<file path="src/rtl/breath_pkg.sv">
// breath_pkg: state encoding and PWM period shared by the
// breathing sequencer and the PWM stage.
package breath_pkg;

  localparam logic [15:0] PWM_PERIOD = 16'd50000;

  typedef enum logic [2:0] {
    IDLE    = 3'd0,
    RISE    = 3'd1,
    HOLD_HI = 3'd2,
    FALL    = 3'd3,
    HOLD_LO = 3'd4
  } state_t;

endpackage

</file>
<file path="src/rtl/period_timer.sv">
// period_timer: free-running PWM period counter with end flag
// and a registered tick on cycle 0 of each period.
module period_timer
  import breath_pkg::*;
#(
  parameter logic [15:0] MAX = PWM_PERIOD
) (
  input  logic        clk,
  input  logic        rst,
  output logic [15:0] cnt,
  output logic        period_end,
  output logic        period_tick
);

  assign period_end = (cnt == MAX - 16'd1);

  always_ff @(posedge clk or negedge rst) begin
    if (!rst) begin
      cnt         <= '0;
      period_tick <= 1'b0;
    end else begin
      cnt         <= period_end ? '0 : cnt + 16'd1;
      period_tick <= period_end;
    end
  end

endmodule

</file>
<file path="src/rtl/breath_ctrl.sv">
// breath_ctrl: triangular duty ramp for the breathing lamp PWM.
// Define BREATH_HOLD_EN to add HOLD_HI/HOLD_LO dwell states.
module breath_ctrl
  import breath_pkg::*;
#(
  parameter logic [15:0] MAX_1MS = PWM_PERIOD,
  parameter logic [15:0] STEP    = 16'd50,
  parameter logic [15:0] UPD_MS  = 16'd1
`ifdef BREATH_HOLD_EN
  ,
  parameter logic [15:0] HOLD_MS = 16'd200
`endif
) (
  input  logic        clk,
  input  logic        rst,
  input  logic        en,
  output logic [15:0] duty,
  output logic        rising,
  output logic        period_tick,
  output logic        cycle_done
);

  state_t      state, state_n;
  logic [15:0] duty_n;
  logic [15:0] upd_cnt;
  logic        period_end;
  logic        upd;
  logic        done_n;
  logic        do_up, do_dn;
  logic [16:0] up_sum;
  logic        up_sat, dn_sat;

  period_timer #(.MAX(MAX_1MS)) u_timer (
    .clk        (clk),
    .rst        (rst),
    .cnt        (),
    .period_end (period_end),
    .period_tick(period_tick)
  );

  assign upd    = period_end && (upd_cnt == UPD_MS - 16'd1);
  assign up_sum = {1'b0, duty} + {1'b0, STEP};
  assign up_sat = (up_sum >= {1'b0, MAX_1MS});
  assign dn_sat = (duty <= STEP);

`ifdef BREATH_HOLD_EN
  logic [15:0] hold_cnt;
  logic        hold_last;

  assign hold_last = (hold_cnt == HOLD_MS - 16'd1);
  assign rising    = (state == RISE) || (state == HOLD_HI);

  // Hold exit performs the first step of the next ramp so the
  // plateau lasts exactly HOLD_MS periods.
  always_ff @(posedge clk or negedge rst) begin
    if (!rst)
      hold_cnt <= '0;
    else if (state_n != state)
      hold_cnt <= '0;
    else if (period_end && (state == HOLD_HI || state == HOLD_LO))
      hold_cnt <= hold_cnt + 16'd1;
  end
`else
  assign rising = (state == RISE);
`endif

  always_comb begin
    state_n = state;
    duty_n  = duty;
    done_n  = 1'b0;
    do_up   = 1'b0;
    do_dn   = 1'b0;
    unique case (state)
      IDLE: begin
        duty_n = '0;
        if (period_end && en)
          state_n = RISE;
      end
      RISE: begin
        if (upd)
          do_up = 1'b1;
        else if (period_end && !en)
          state_n = FALL;
      end
      FALL: begin
        if (upd)
          do_dn = 1'b1;
      end
`ifdef BREATH_HOLD_EN
      HOLD_HI: begin
        if (period_end && (!en || hold_last))
          do_dn = 1'b1;
      end
      HOLD_LO: begin
        if (period_end) begin
          if (!en)
            state_n = IDLE;
          else if (hold_last)
            do_up = 1'b1;
        end
      end
`endif
      default: state_n = IDLE;
    endcase

    if (do_up) begin
      duty_n = up_sat ? MAX_1MS : up_sum[15:0];
`ifdef BREATH_HOLD_EN
      state_n = !en ? FALL : (up_sat ? HOLD_HI : RISE);
`else
      state_n = (!en || up_sat) ? FALL : RISE;
`endif
    end

    if (do_dn) begin
      if (dn_sat) begin
        duty_n = '0;
        done_n = 1'b1;
`ifdef BREATH_HOLD_EN
        state_n = en ? HOLD_LO : IDLE;
`else
        state_n = en ? RISE : IDLE;
`endif
      end else begin
        duty_n  = duty - STEP;
        state_n = FALL;
      end
    end
  end

  always_ff @(posedge clk or negedge rst) begin
    if (!rst) begin
      state      <= IDLE;
      duty       <= '0;
      cycle_done <= 1'b0;
      upd_cnt    <= '0;
    end else begin
      state      <= state_n;
      duty       <= duty_n;
      cycle_done <= done_n;
      if (state == IDLE)
        upd_cnt <= '0;
      else if (period_end)
        upd_cnt <= upd ? '0 : upd_cnt + 16'd1;
    end
  end

endmodule

</file>
<file path="config.mk">
export PLATFORM = ihp-sg13g2
export DESIGN_NAME = breath_ctrl
export DESIGN_NICKNAME = d
export VERILOG_FILES = /design/src/rtl/breath_pkg.sv /design/src/rtl/period_timer.sv /design/src/rtl/breath_ctrl.sv
export SDC_FILE = /design/constraint.sdc
export NUM_CORES = 1
export LEC_CHECK = 0
export ABC_AREA = 1
export BUFFER_PORTS_ARGS = -buffer_cell sg13g2_buf_2
export CAP_MARGIN = 40
export CORE_ASPECT_RATIO = 1.75
export CORE_UTILIZATION = 40
export DETAILED_ROUTE_END_ITERATION = 12
export SLEW_MARGIN = 20
export SYNTH_ARGS = -nofsm -noshare
export SYNTH_HDL_FRONTEND = slang
export SYNTH_SLANG_ARGS = --single-unit
export TNS_END_PERCENT = 20
</file>
<file path="constraint.sdc">
create_clock -name clk -period 3.4 [get_ports clk]
set_clock_uncertainty 0.1 [all_clocks]
set_input_delay 0.17 -clock clk [delete_from_list [all_inputs] [get_ports clk]]
set_output_delay 0.17 -clock clk [all_outputs]
set_load 0.02 [all_outputs]
</file>
# Word-level counts from Yosys, hierarchy flattened
# Index checks and enable logic that the tools add are counted.
# Widths: inputs -> output; s select.
[word_totals] regBits=53 latchBits=0 ramBits=0 rom_bits=0 memories=0
[op_classes] add_sub_neg=4 mul=0 div=0 n_lt_le_gt_ge=2 n_eq_ne=7 shifts=0 n_mux=23 bitwise_logic=0 reduce_logical=10
[ops] operator="$mux 16" count=9
[ops] operator="$add 16x1->16 const B" count=2
[ops] operator="$add 16x6->17 const B" count=1
[ops] operator="$ge 17x16->1 const B" count=1
[ops] operator="$eq 16x16->1 const B" count=1
[ops] operator="$le 16x6->1 const B" count=1
[ops] operator="$logic_not 16->1" count=1
[ops] operator="$sub 16x6->16 const B" count=1
[ops] operator="$mux 3" count=5
[ops] operator="$pmux 3 s3" count=1
[ops] operator="$mux 1" count=6
[ops] operator="$mux 2" count=2
[ops] operator="$ne 4x1->1 const B" count=1
[ops] operator="$ne 4x2->1 const B" count=1
[ops] operator="$ne 4x4->1 const B" count=1
[ops] operator="$reduce_and 4->1" count=1
[ops] operator="$eq 3x1->1 const B" count=1
[ops] operator="$eq 3x2->1 const B" count=1
[ops] operator="$logic_and 1x1->1" count=3
[ops] operator="$logic_not 3->1" count=1
[ops] operator="$ne 3x3->1 const B" count=1
[ops] operator="$reduce_bool 3->1" count=1
[ops] operator="$reduce_bool 2->1" count=1
[ops] operator="$logic_not 1->1" count=1
[ops] operator="$logic_or 1x1->1" count=1

# Longest topological paths before layout
# Gate-level depths: netlist of run 1.
[logic_depth] ltp_word=7 ltp_mapped=17

# By module
# A second synthesis of run 1 with hierarchy kept.
[hier_totals] hier_cells=387 hier_area_um2=5301.7
[modules_own_cells] module="breath_ctrl" n_inst=1 cells_per_inst=316 area_per_inst_um2=3964.5 seq_area_each_um2=1665.6
[modules_own_cells] module="period_timer" n_inst=1 cells_per_inst=71 area_per_inst_um2=1337.2 seq_area_each_um2=832.8

# Least setup slack after synthesis of run 1
# Ideal clock, no wire load.
[synth_timing] kind="register to register" startpoint="register duty[3]" endpoint="register duty[9]" setup_time_ps=125 arrival_ps=1475 required_ps=3175 setup_slack_ps=1700 stages_incl_launch_ff=13 period_less_slack_ps=1700 path_cell_list="dfrbpq_1 > nand3_1 > nand3_1 > nand4_1 > nor3_2 > nand3_1 > xnor2_1 > nand3_1 > nand2_2 > buf_8 > nand2_2 > nand2_1 > nand3_1"
[synth_via] elab_chain_len=5 word_cells_on_any_way=8 cone_classes="2 x add/sub; 2 x order compare; 4 x mux"
[synth_lines] element="from (decl)" line="breath_ctrl.sv:17" text="output logic [15:0] duty,"
[synth_lines] element="from (signal assigned)" line="breath_ctrl.sv:139" text="duty <= duty_n;"
[synth_lines] element="$add 16x6->17" line="breath_ctrl.sv:42" text="assign up_sum = {1'b0, duty} + {1'b0, STEP};"
[synth_lines] element="$ge 17x16->1" line="breath_ctrl.sv:43" text="assign up_sat = (up_sum >= {1'b0, MAX_1MS});"
[synth_lines] element="$mux 16" line="breath_ctrl.sv:107" text="duty_n = up_sat ? MAX_1MS : up_sum[15:0];"
[synth_lines] element="$mux 16" line="breath_ctrl.sv:106" text="if (do_up) begin"
[synth_lines] element="$mux 16 (*)" line="breath_ctrl.sv:115" text="if (do_dn) begin"
# Every way passes the cells marked *; elsewhere a longest branch is shown, timed or not.
# A chain may end at the register's enable or synchronous reset.

# Worst setup path in the final report of run 1
[layout_timing] startpoint="register duty[3]" endpoint="register duty[1]"
# The elaborated chain is that of the path after synthesis.

==> qor.csv, run 1 <==
stage,metric,value,unit
routing,starting DRC count in detailed routing,125,
min_path,Hold Path Class,in -> async,
cts,clk slew on worst S/H paths,0.03,ns
cts,Post-CTS Setup Bufs,0,
flow_run,max cap viols,0,
synthesis,Synth Instances,379,
global_route,largest net degree at the start of global routing,9,
sta,Final setup viols,0,
sta,Peak Freq,462,MHz
setup_path,Crit Path Category,reg -> reg,
final_layout,"Design Area, Final",5790,um2
synthesis,Synth Warn #,1,
cts,H-Tree Depth,3,
placed_design,dpl cells,406,
sta,max-fanout violation count,0,
placed_design,dpl cell area,5550,um2
sta,slew margin rel.,0.838,
routing,"antenna viol nets, final",0,
pwr,power per cell area,201,nW/um2
synthesis,post-synth top area cell,dfrbpq_1,
global_route,initial antenna violation count,0,
final_layout,final core utilization,0.441,
placed_design,port bufs,20,
pwr,maximum VDD drop,0.00478,V
synthesis,synth top area cells,"dfrbpq_1 47%, nand2_1 7.7%, nor2_1 5.8%, inv_1 5.6%, nand3_1 5.3%",
synthesis,Synthesized Nets,382,
synthesis,Post-synth top cells,"57 x nand2_1, 55 x inv_1, 51 x dfrbpq_1",
global_route,GR Util All Layers,0.0588,
cts,Root Driver,buf_8,
sta,Worst Tran Pin Value,0.407,ns
placed_design,gpl congestion,0.482,
floorplanning,Die Width,122,um
routing,drt first pass iters,4,
cts,TritonCTS Buffers,9,
cts,# clock sinks,51,
cts,# hold bufs at CTS,0,
pwr,P_leak,476,nW
sta,period utilisation layout,0.637,
run_status,outcome,finished clean,
sta,Final Max Slew Viols,0,
routing,Via density,5.97,
final_layout,Layout Nets,420,
synthesis,sequential-to-total area share from yosys stat,0.468,
global_route,first-pass GRT wire length,15200,um
routing,DR WL/cell,22.0,um
global_route,vias in the first global route,2456,
final_layout,ANT cells,0,
setup_path,Worst setup EP type,flip-flop,
final_layout,area grow syn2layout,8.39,%
floorplanning,I/O Pins,22,
floorplanning,Initial Utilization,0.406,
cts,Worst-Skew Late Latency,0.17,ns
synthesis,Synth cell types,25,
sta,final setup TNS,0,ns
setup_path,CP startpoint kind,flip-flop,
cts,Clock Path Buffers,2,
cts,CTS resizes,0,
floorplanning,total core area,13100,um2
synthesis,post-synthesis area per instance,14.1,um2
setup_path,WP data arrival,2.13,ns
floorplanning,Chip Height,188,um
sta,"Hold Violations, Final",0,
synthesis,"Cell Area, Synth",5340,um2
synthesis,Yosys reg bits,51,
global_route,GR Overflow Total,0,
floorplanning,cell row count,40,
setup_path,CP max FO,7,
placed_design,Post-DP HPWL,7350,um
floorplanning,Die ar.,23000,um2
routing,DRC,0,
setup_path,CP Data Required Time,3.36,ns
synthesis,post-synth top area share,0.468,
sta,clock period minus worst slack,2.17,ns
cts,TritonCTS clock tree,built,
sta,hold_ws,0.144,ns
floorplanning,number of tapcells,0,
synthesis,Synth Flop Type,dfrbpq_1,
final_layout,final cell count without fillers,420,
final_layout,share of layout cells above drive strength 1,0.140,
synthesis,"count leader, synth",nand2_1,
routing,vias after detailed routing,2506,
sta,RSZ-0062 raised after global routing,no,
routing,final wirelength,9240,um
==> power by group <==
| part | internal [mW] | switching [mW] | total [mW] |
|---|---|---|---|
| clock | 0.199 | 0.146 | 0.346 |
| sequential | 0.807 | 0 | 0.807 |
| combinational | 0.00194 | 0.00899 | 0.0110 |
==> cell usage in the layout, fill, tap and decap left out, drive strengths merged, types with 4 or more instances in the layout <==
cell type,instances
xnor2,16
nor4,6
nand3,31
dfrbpq,51
xor2,4
a21oi,12
nor2b,9
nand4,12
inv,60
nor3,30
buf,42
nand2,71
o21ai,14
nor2,52
==> worst paths after layout <==
check / start / to / slack (ns) / cells after the start
setup / recovery: duty[3]$_DFFE_PN0P_ / duty[1]$_DFFE_PN0P_ / 1.23 / 13
hold / removal: rst / upd_cnt[14]$_DFFE_PN0P_ / 0.14 / 1
hold reg to reg: u_timer.cnt[13]$_DFF_PN0_ / u_timer.cnt[13]$_DFF_PN0_ / 0.18 / 1
max in group asynchronous: rst / u_timer.cnt[10]$_DFF_PN0_ / 2.58 / 3
setup reg to reg: duty[3]$_DFFE_PN0P_ / duty[1]$_DFFE_PN0P_ / 1.23 / 13
min in group clk: u_timer.cnt[13]$_DFF_PN0_ / u_timer.cnt[13]$_DFF_PN0_ / 0.18 / 1
==> kinds of logic after synthesis <==
| group | share of synthesized area |
|---|---|
| simple gates | 0.362 |
| buf+inv | 0.0686 |
| flops | 0.468 |
| compound gates | 0.0462 |
| xor+xnor | 0.0544 |
| other cells | 0.00136 |
==> cell type report <==
cell class                      count  area [um2]
Fill cell                         840        7350
Sequential cell                    51        2500
Multi-Input combinational cell    266        2470
Inverter                           55         299
Timing Repair Buffer               33         276
Clock buffer                        9         212
Clock inverter                      5        27.2
Tie cell                            1        7.26
==> sequential cells by signal (all words and copies together) (netlist names) <==
signal,count
u_timer.cnt,16
upd_cnt,16
duty,15
state,2
cycle_done,1
u_timer.period_tick,1
==> critical path: stages, from the launching register on <==
cell,delay (ns)
dfrbpq_1,0.27
nand3_1,0.17
nand3_1,0.13
nand4_1,0.23
nor3_2,0.20
nand3_1,0.17
xnor2_1,0.12
nand3_1,0.12
nand2_2,0.09
buf_1,0.20
nand2_1,0.11
nand2_1,0.05
nand2b_1,0.05
nand2_1,0.03
==> per-stage QoR <==
step | power, mW | setup slack (ns)
after floorplan | 0.816 | 1.70
after global placement | 0.826 | 1.24
after detailed placement | 0.826 | 1.21
after CTS | 1.17 | 1.20
after global routing | 1.19 | 0.956
final | 1.16 | 1.23
==> routing by layer <==
metal	up-vias	GRT usage	wire length [um]
Metal1	1353	-	-
Metal2	1086	0.163	5530
Metal3	67	0.0759	3220
Metal4	0	0.00446	498
Metal5	-	0	0
Note: power is estimated with default switching activity, not from simulation.
==> run 2: changes to the inputs <==
==> constraint.sdc (replaced) <==
create_clock -name clk -period 2 [get_ports clk]
set_clock_uncertainty 0.1 [all_clocks]
set_input_delay 0.1 -clock clk [delete_from_list [all_inputs] [get_ports clk]]
set_output_delay 0.1 -clock clk [all_outputs]
set_load 0.02 [all_outputs]
==> run 2 against run 1 <==
Effect of this change: cell count grew 2.6%; count of clock-buffer cells in the layout is the same; setup slack lost 1.1 ns; utilization grew 0.70 points; die area is the same; global-route usage grew 0.084 points; first-iteration DRC count grew 22%; maximum frequency grew 18%; clock power grew 70%; non-clock buffer count grew 11.
==> qor.csv, run 2 (synthesis gave the netlist of run 1 again) <==
stage,metric,value,unit,change
final_layout,ANT cells,0,,unchanged
final_layout,"commonest non-fill, non-tap cells in the layout","60 x inv_1, 57 x nand2_1, 50 x dfrbpq_1, 42 x nor2_1, 31 x nand3_1",,
final_layout,Largest regs,"u_timer.cnt: 16 flops, upd_cnt: 16 flops, duty: 15 flops",,
final_layout,Layout Nets,431,,+2.6%
global_route,largest net degree at the start of global routing,9,,unchanged
routing,"antenna viol nets, final",0,,unchanged
routing,DRC,0,,unchanged
setup_path,CP startpoint kind,flip-flop,,
setup_path,WP data arrival,1.80,ns,-0.33 ns
setup_path,CP max FO,7,,unchanged
sta,"Hold Violations, Final",0,,unchanged
sta,slew margin rel.,0.870,,+0.0320
sta,clock period minus worst slack,1.84,ns,-0.325 ns
cts,TritonCTS Buffers,9,,unchanged
pwr,maximum VDD drop,0.00331,V,-31%
setup_path,FF-to-FF setup slack,0.16,ns,-1.07 ns
cts,# hold bufs at CTS,0,,unchanged
cts,H-Tree Depth,3,,unchanged
global_route,GR Util All Layers,0.0597,,+0.000837
cts,Worst-Skew Late Latency,0.18,ns,about the same
global_route,vias in the first global route,2524,,+2.8%
placed_design,worst slack at placement,0.0987,ns,-1.11 ns
final_layout,Reg area,2500,um2,about the same
placed_design,gpl congestion,0.473,,-1.9%
floorplanning,number of tapcells,0,,unchanged
setup_path,Worst setup EP type,flip-flop,,
final_layout,area grow syn2layout,10.1,%,
sta,Worst Tran Pin Value,0.327,ns,-0.0802 ns
floorplanning,Die ar.,23000,um2,unchanged
run_status,outcome,finished clean,,
routing,starting DRC count in detailed routing,153,,+22%
floorplanning,Chip Height,188,um,unchanged
cts,Root Driver,buf_8,,
pwr,P_leak,472,nW,-0.96%
final_layout,share of layout cells above drive strength 1,0.151,,+0.0103
final_layout,"commonest non-fill, non-tap cell in the layout",inv_1,,
routing,vias after detailed routing,2610,,+4.2%
sta,period utilisation layout,0.921,,+0.283
floorplanning,Initial Utilization,0.406,,unchanged
setup_path,Crit Path Category,reg -> reg,,
floorplanning,total core area,13100,um2,unchanged
sta,Final Max Slew Viols,0,,unchanged
floorplanning,Die Width,122,um,unchanged
routing,DR WL/cell,21.8,um,-0.83%
flow_run,max cap viols,0,,unchanged
cts,Clock Path Buffers,2,,unchanged
routing,Via density,6.06,,+1.5%
final_layout,Fillers,828,,-1.4%
global_route,GR Overflow Total,0,,unchanged
global_route,initial antenna violation count,0,,unchanged
placed_design,Post-DP HPWL,7490,um,+1.9%
floorplanning,I/O Pins,22,,unchanged
sta,RSZ-0062 raised after global routing,yes,,
global_route,first-pass GRT wire length,15300,um,+0.80%
sta,max-fanout violation count,0,,unchanged
sta,Final setup viols,0,,unchanged
sta,post-route setup slack,0.159,ns,-1.07 ns
final_layout,multi-input gate area in the final layout,2470,um2,+0.15%
routing,drt first pass iters,4,,unchanged
sta,Peak Freq,543,MHz,+18%
cts,# clock sinks,51,,unchanged
sta,hold_ws,0.0499,ns,-0.0941 ns
setup_path,CP Data Required Time,1.96,ns,-1.40 ns
final_layout,final core utilization,0.448,,+0.00704
cts,TritonCTS clock tree,built,,
routing,final wirelength,9410,um,+1.8%
floorplanning,cell row count,40,,unchanged
min_path,Hold Path Class,in -> async,,
pwr,power per cell area,336,nW/um2,+67%
cts,clk slew on worst S/H paths,0.03,ns,about the same
placed_design,port bufs,20,,unchanged
==> run 2: repair_timing <==
item	CTS	global route
endpoints found under the hold margin	0	0
setup buffers	0	1
endpoints found under the setup margin	0	14
gates resized for setup	0	2
==> run 2: path summary, 6_finish.rpt <==
path | startpoint | to | cells past startpoint
max in group asynchronous | rst | upd_cnt[1]$_DFFE_PN0P_ | 3
hold / removal | rst | duty[14]$_DFFE_PN0P_ | 1
hold reg to reg | u_timer.cnt[0]$_DFF_PN0_ | u_timer.cnt[0]$_DFF_PN0_ | 1
min in group clk | u_timer.cnt[0]$_DFF_PN0_ | u_timer.cnt[0]$_DFF_PN0_ | 1
setup / recovery | duty[2]$_DFFE_PN0P_ | state[1]$_DFFE_PN0P_ | 13
setup reg to reg | duty[2]$_DFFE_PN0P_ | state[1]$_DFFE_PN0P_ | 13
==> run 2: critical path, cell delays in order, from the launching register on <==
cell      delay, ns
dfrbpq_1       0.24
nand3_1        0.14
nand3_1        0.07
nand4_1        0.16
nor3_2         0.20
nand3_1        0.17
nor2_2         0.10
nand2_2        0.07
nand3_1        0.06
nand2_2        0.13
buf_1          0.12
nand2_1        0.04
nand2_1        0.05
a21oi_1        0.06
==> run 2: cell type report <==
cell class | instances | area share
clock buffers | 9 | 0.0361
clock inverters | 5 | 0.00463
inverters | 55 | 0.0509
multi-input cells | 266 | 0.420
flip-flops and latches | 51 | 0.425
tie cells | 1 | 0.00123
repair buffers | 44 | 0.0617
==> run 2: per-stage QoR <==
step	instances	cell area, um2	total power, mW	setup TNS [ns]
final	431	5880	1.98	0
after global routing	431	5880	2.03	-0.0210
after CTS	430	5870	2.00	0
after detailed placement	416	5630	1.40	0
after global placement	416	5630	1.40	0
after floorplan	379	5340	1.39	0
==> run 2: power breakdown <==
part / total [mW] / internal, mW / switching (mW)
registers: 1.37 / 1.37 / 0
logic: 0.0188 / 0.00330 / 0.0154
clock network: 0.588 / 0.338 / 0.250
total: 1.98 / 1.71 / 0.265
==> run 2: routing by layer <==
layer / GRT usage / routed length (um) / vias up
Metal3: 0.0775 / 3290 / 68
Metal5: 0 / 12 / -
Metal4: 0.00136 / 399 / 2
Metal1: - / - / 1372
Metal2: 0.168 / 5700 / 1168
==> run 3: changes to the inputs <==
--- a/config.mk
+++ b/config.mk
@@ -8,9 +8,12 @@
 export ABC_AREA = 1
 export BUFFER_PORTS_ARGS = -buffer_cell sg13g2_buf_2
 export CAP_MARGIN = 40
+export CELL_PAD_IN_SITES_DETAIL_PLACEMENT = 1
+export CELL_PAD_IN_SITES_GLOBAL_PLACEMENT = 1
 export CORE_ASPECT_RATIO = 1.75
 export CORE_UTILIZATION = 40
 export DETAILED_ROUTE_END_ITERATION = 12
+export PLACE_DENSITY_LB_ADDON = 0.1
 export SLEW_MARGIN = 20
 export SYNTH_ARGS = -nofsm -noshare
 export SYNTH_HDL_FRONTEND = slang
==> run 3 against run 2 <==
Effect of this change: setup slack improved by 0.029 ns; maximum frequency rose by 1.6%; power rose by 0.60%; utilization rose by 0.72 points; count of clock-buffer cells in the layout did not move; sequential power barely moved; critical path depth rose by 3; routed wire length rose by 13%; clock power rose by 2%; register-to-register slack improved by 0.03 ns; critical path type unchanged; highest routed layer is now Metal4.
==> qor.csv, run 3 (synthesis gave the netlist of run 1 again) <==
stage,metric,value,unit,change
global_route,GR Util All Layers,0.0669,,+0.00722
pwr,maximum VDD drop,0.00270,V,-19%
sta,Final Max Slew Viols,0,,unchanged
setup_path,Critical R2R Capture,u_timer.cnt[15]$_DFF_PN0_,,
pwr,power per cell area,333,nW/um2,-0.99%
setup_path,WP data arrival,1.77,ns,-0.03 ns
cts,Clock Path Buffers,2,,unchanged
run_status,outcome,finished clean,,
sta,Worst Tran Pin Value,0.278,ns,-0.0491 ns
final_layout,final core utilization,0.455,,+0.00718
cts,Root Driver,buf_8,,
cts,clk slew on worst S/H paths,0.03,ns,about the same
routing,Detail Route Metal3 WL,3580,um,+8.8%
setup_path,Crit Path Category,reg -> reg,,
sta,Peak Freq,552,MHz,+1.6%
routing,DRC,0,,unchanged
final_layout,Fillers,974,,+18%
floorplanning,I/O Pins,22,,unchanged
placed_design,port bufs,20,,unchanged
setup_path,FF-to-FF setup slack,0.19,ns,+0.03 ns
routing,starting DRC count in detailed routing,101,,-34%
final_layout,"Design Area, Final",5970,um2,+1.6%
setup_path,Worst Reg-to-Reg Cells,16,,+3
sta,period utilisation layout,0.906,,-0.0145
routing,Top Metal Used,Metal4,,
floorplanning,cell row count,40,,unchanged
final_layout,Largest regs,"u_timer.cnt: 16 flops, upd_cnt: 16 flops, duty: 15 flops",,
final_layout,final cell count without fillers,441,,+2.3%
placed_design,gpl congestion,0.468,,-1.0%
setup_path,r2r startpoint,u_timer.cnt[0]$_DFF_PN0_,,
sta,slew margin rel.,0.889,,+0.0196
sta,max-fanout violation count,0,,unchanged
sta,"Hold Violations, Final",0,,unchanged
routing,DR WL/cell,24.1,um,+11%
global_route,first-pass GRT wire length,17000,um,+11%
global_route,vias in the first global route,2654,,+5.2%
floorplanning,Die Width,122,um,unchanged
cts,TritonCTS clock tree,built,,
final_layout,share of layout cells above drive strength 1,0.166,,+0.0147
sta,Final setup viols,0,,unchanged
sta,RSZ-0062 raised after global routing,yes,,
setup_path,CP startpoint kind,flip-flop,,
setup_path,Worst setup EP type,flip-flop,,
routing,final wirelength,10600,um,+13%
cts,TritonCTS Buffers,9,,unchanged
cts,# clock sinks,51,,unchanged
final_layout,"commonest non-fill, non-tap cells in the layout","60 x inv_1, 55 x nand2_1, 48 x dfrbpq_1, 43 x nor2_1, 31 x nand3_1",,
floorplanning,number of tapcells,0,,unchanged
final_layout,"commonest non-fill, non-tap cell in the layout",inv_1,,
global_route,largest net degree at the start of global routing,9,,unchanged
final_layout,ANT cells,0,,unchanged
placed_design,dpl cell area,5640,um2,+0.26%
sta,clock period minus worst slack,1.81,ns,-0.0289 ns
routing,"antenna viol nets, final",0,,unchanged
cts,Worst-Skew Late Latency,0.18,ns,about the same
final_layout,area grow syn2layout,11.9,%,
routing,WL Metal2,6900,um,+21%
placed_design,dpl cells,418,,+0.48%
routing,vias after detailed routing,2573,,-1.4%
flow_run,max cap viols,0,,unchanged
pwr,P_leak,426,nW,-9.6%
floorplanning,total core area,13100,um2,unchanged
routing,Via density,5.83,,-3.7%
final_layout,Layout Nets,441,,+2.3%
floorplanning,Die ar.,23000,um2,unchanged
cts,H-Tree Depth,3,,unchanged
floorplanning,Initial Utilization,0.406,,unchanged
setup_path,CP Data Required Time,1.96,ns,about the same
global_route,GR Overflow Total,0,,unchanged
setup_path,CP max FO,4,,-3
routing,Metal4 wire length,154,um,-61%
min_path,Hold Path Class,in -> async,,
floorplanning,Chip Height,188,um,unchanged
routing,drt first pass iters,4,,unchanged
global_route,initial antenna violation count,0,,unchanged
placed_design,Post-DP HPWL,8570,um,+14%
-- run 3: cell count changes in the layout (fill, tap and decap cells not counted), moves of 2 or more --
cell / change
buf_1: +7
buf_2: +3
dfrbpq_1: -2
dfrbpq_2: +2
nand2_1: -2
nand2_2: +2
-- run 3: metrics by stage --
stage           TNS, ns  setup slack, ns  power (mW)  hold WS, ns
2_1_floorplan         0            0.300        1.39       0.0970
6_report              0            0.188        1.99       0.0255
3_5_place_dp          0            0.118        1.40        0.174
3_3_place_gp          0            0.201        1.40        0.167
4_1_cts               0           0.0989        2.01       0.0140
5_1_grt        -0.00268         -0.00150        2.05      0.00596
-- run 3: what timing repair did --
item,in CTS,in global routing
endpoints found under the setup margin,0,14
hold buffers,0,0
setup buffers,0,9
resized for setup,0,9
-- run 3: routing by layer --
metal   up-vias  GRT usage
Metal1     1396          -
Metal5        -          0
Metal3       24     0.0825
Metal2     1153      0.195
Metal4        0          0
-- run 3: worst max-delay path: stages, from the launching register on --
cell,delay (ns)
dfrbpq_1,0.21
nand2_2,0.08
nor2b_2,0.08
nand2_2,0.09
nor2_2,0.10
inv_1,0.05
nor3_2,0.12
and2_2,0.15
nand2_2,0.06
nor2b_2,0.09
nand2_2,0.08
nor2_2,0.08
nand2_2,0.07
nor2_2,0.06
nand2_1,0.08
xor2_1,0.11
nor2_1,0.05
-- run 3: final cells by class --
| class | instances | area [um2] | share of cell area |
|---|---|---|---|
| clock buffer | 9 | 212 | 0.0355 |
| clock inverter | 5 | 27.2 | 0.00456 |
| inverter | 55 | 299 | 0.0501 |
| multi-input combinational | 266 | 2480 | 0.416 |
| sequential | 51 | 2500 | 0.419 |
| tie | 1 | 7.26 | 0.00121 |
| timing repair buffer | 54 | 441 | 0.0738 |
-- run 3: power breakdown --
part	internal [mW]	switching [mW]
logic	0.00358	0.0159
registers	1.37	0
clock network	0.339	0.261
-- run 3: worst max path at each step --
stage                         startpoint                        end  cells after the start
2_1_floorplan        duty[3]$_DFFE_PN0P_        duty[9]$_DFFE_PN0P_                     12
3_3_place_gp         duty[1]$_DFFE_PN0P_        duty[9]$_DFFE_PN0P_                     14
3_5_place_dp         duty[1]$_DFFE_PN0P_        duty[9]$_DFFE_PN0P_                     13
4_1_cts              duty[1]$_DFFE_PN0P_        duty[9]$_DFFE_PN0P_                     13
5_1_grt        u_timer.cnt[11]$_DFF_PN0_    upd_cnt[12]$_DFFE_PN0P_                     15
6_report        u_timer.cnt[0]$_DFF_PN0_  u_timer.cnt[15]$_DFF_PN0_                     16
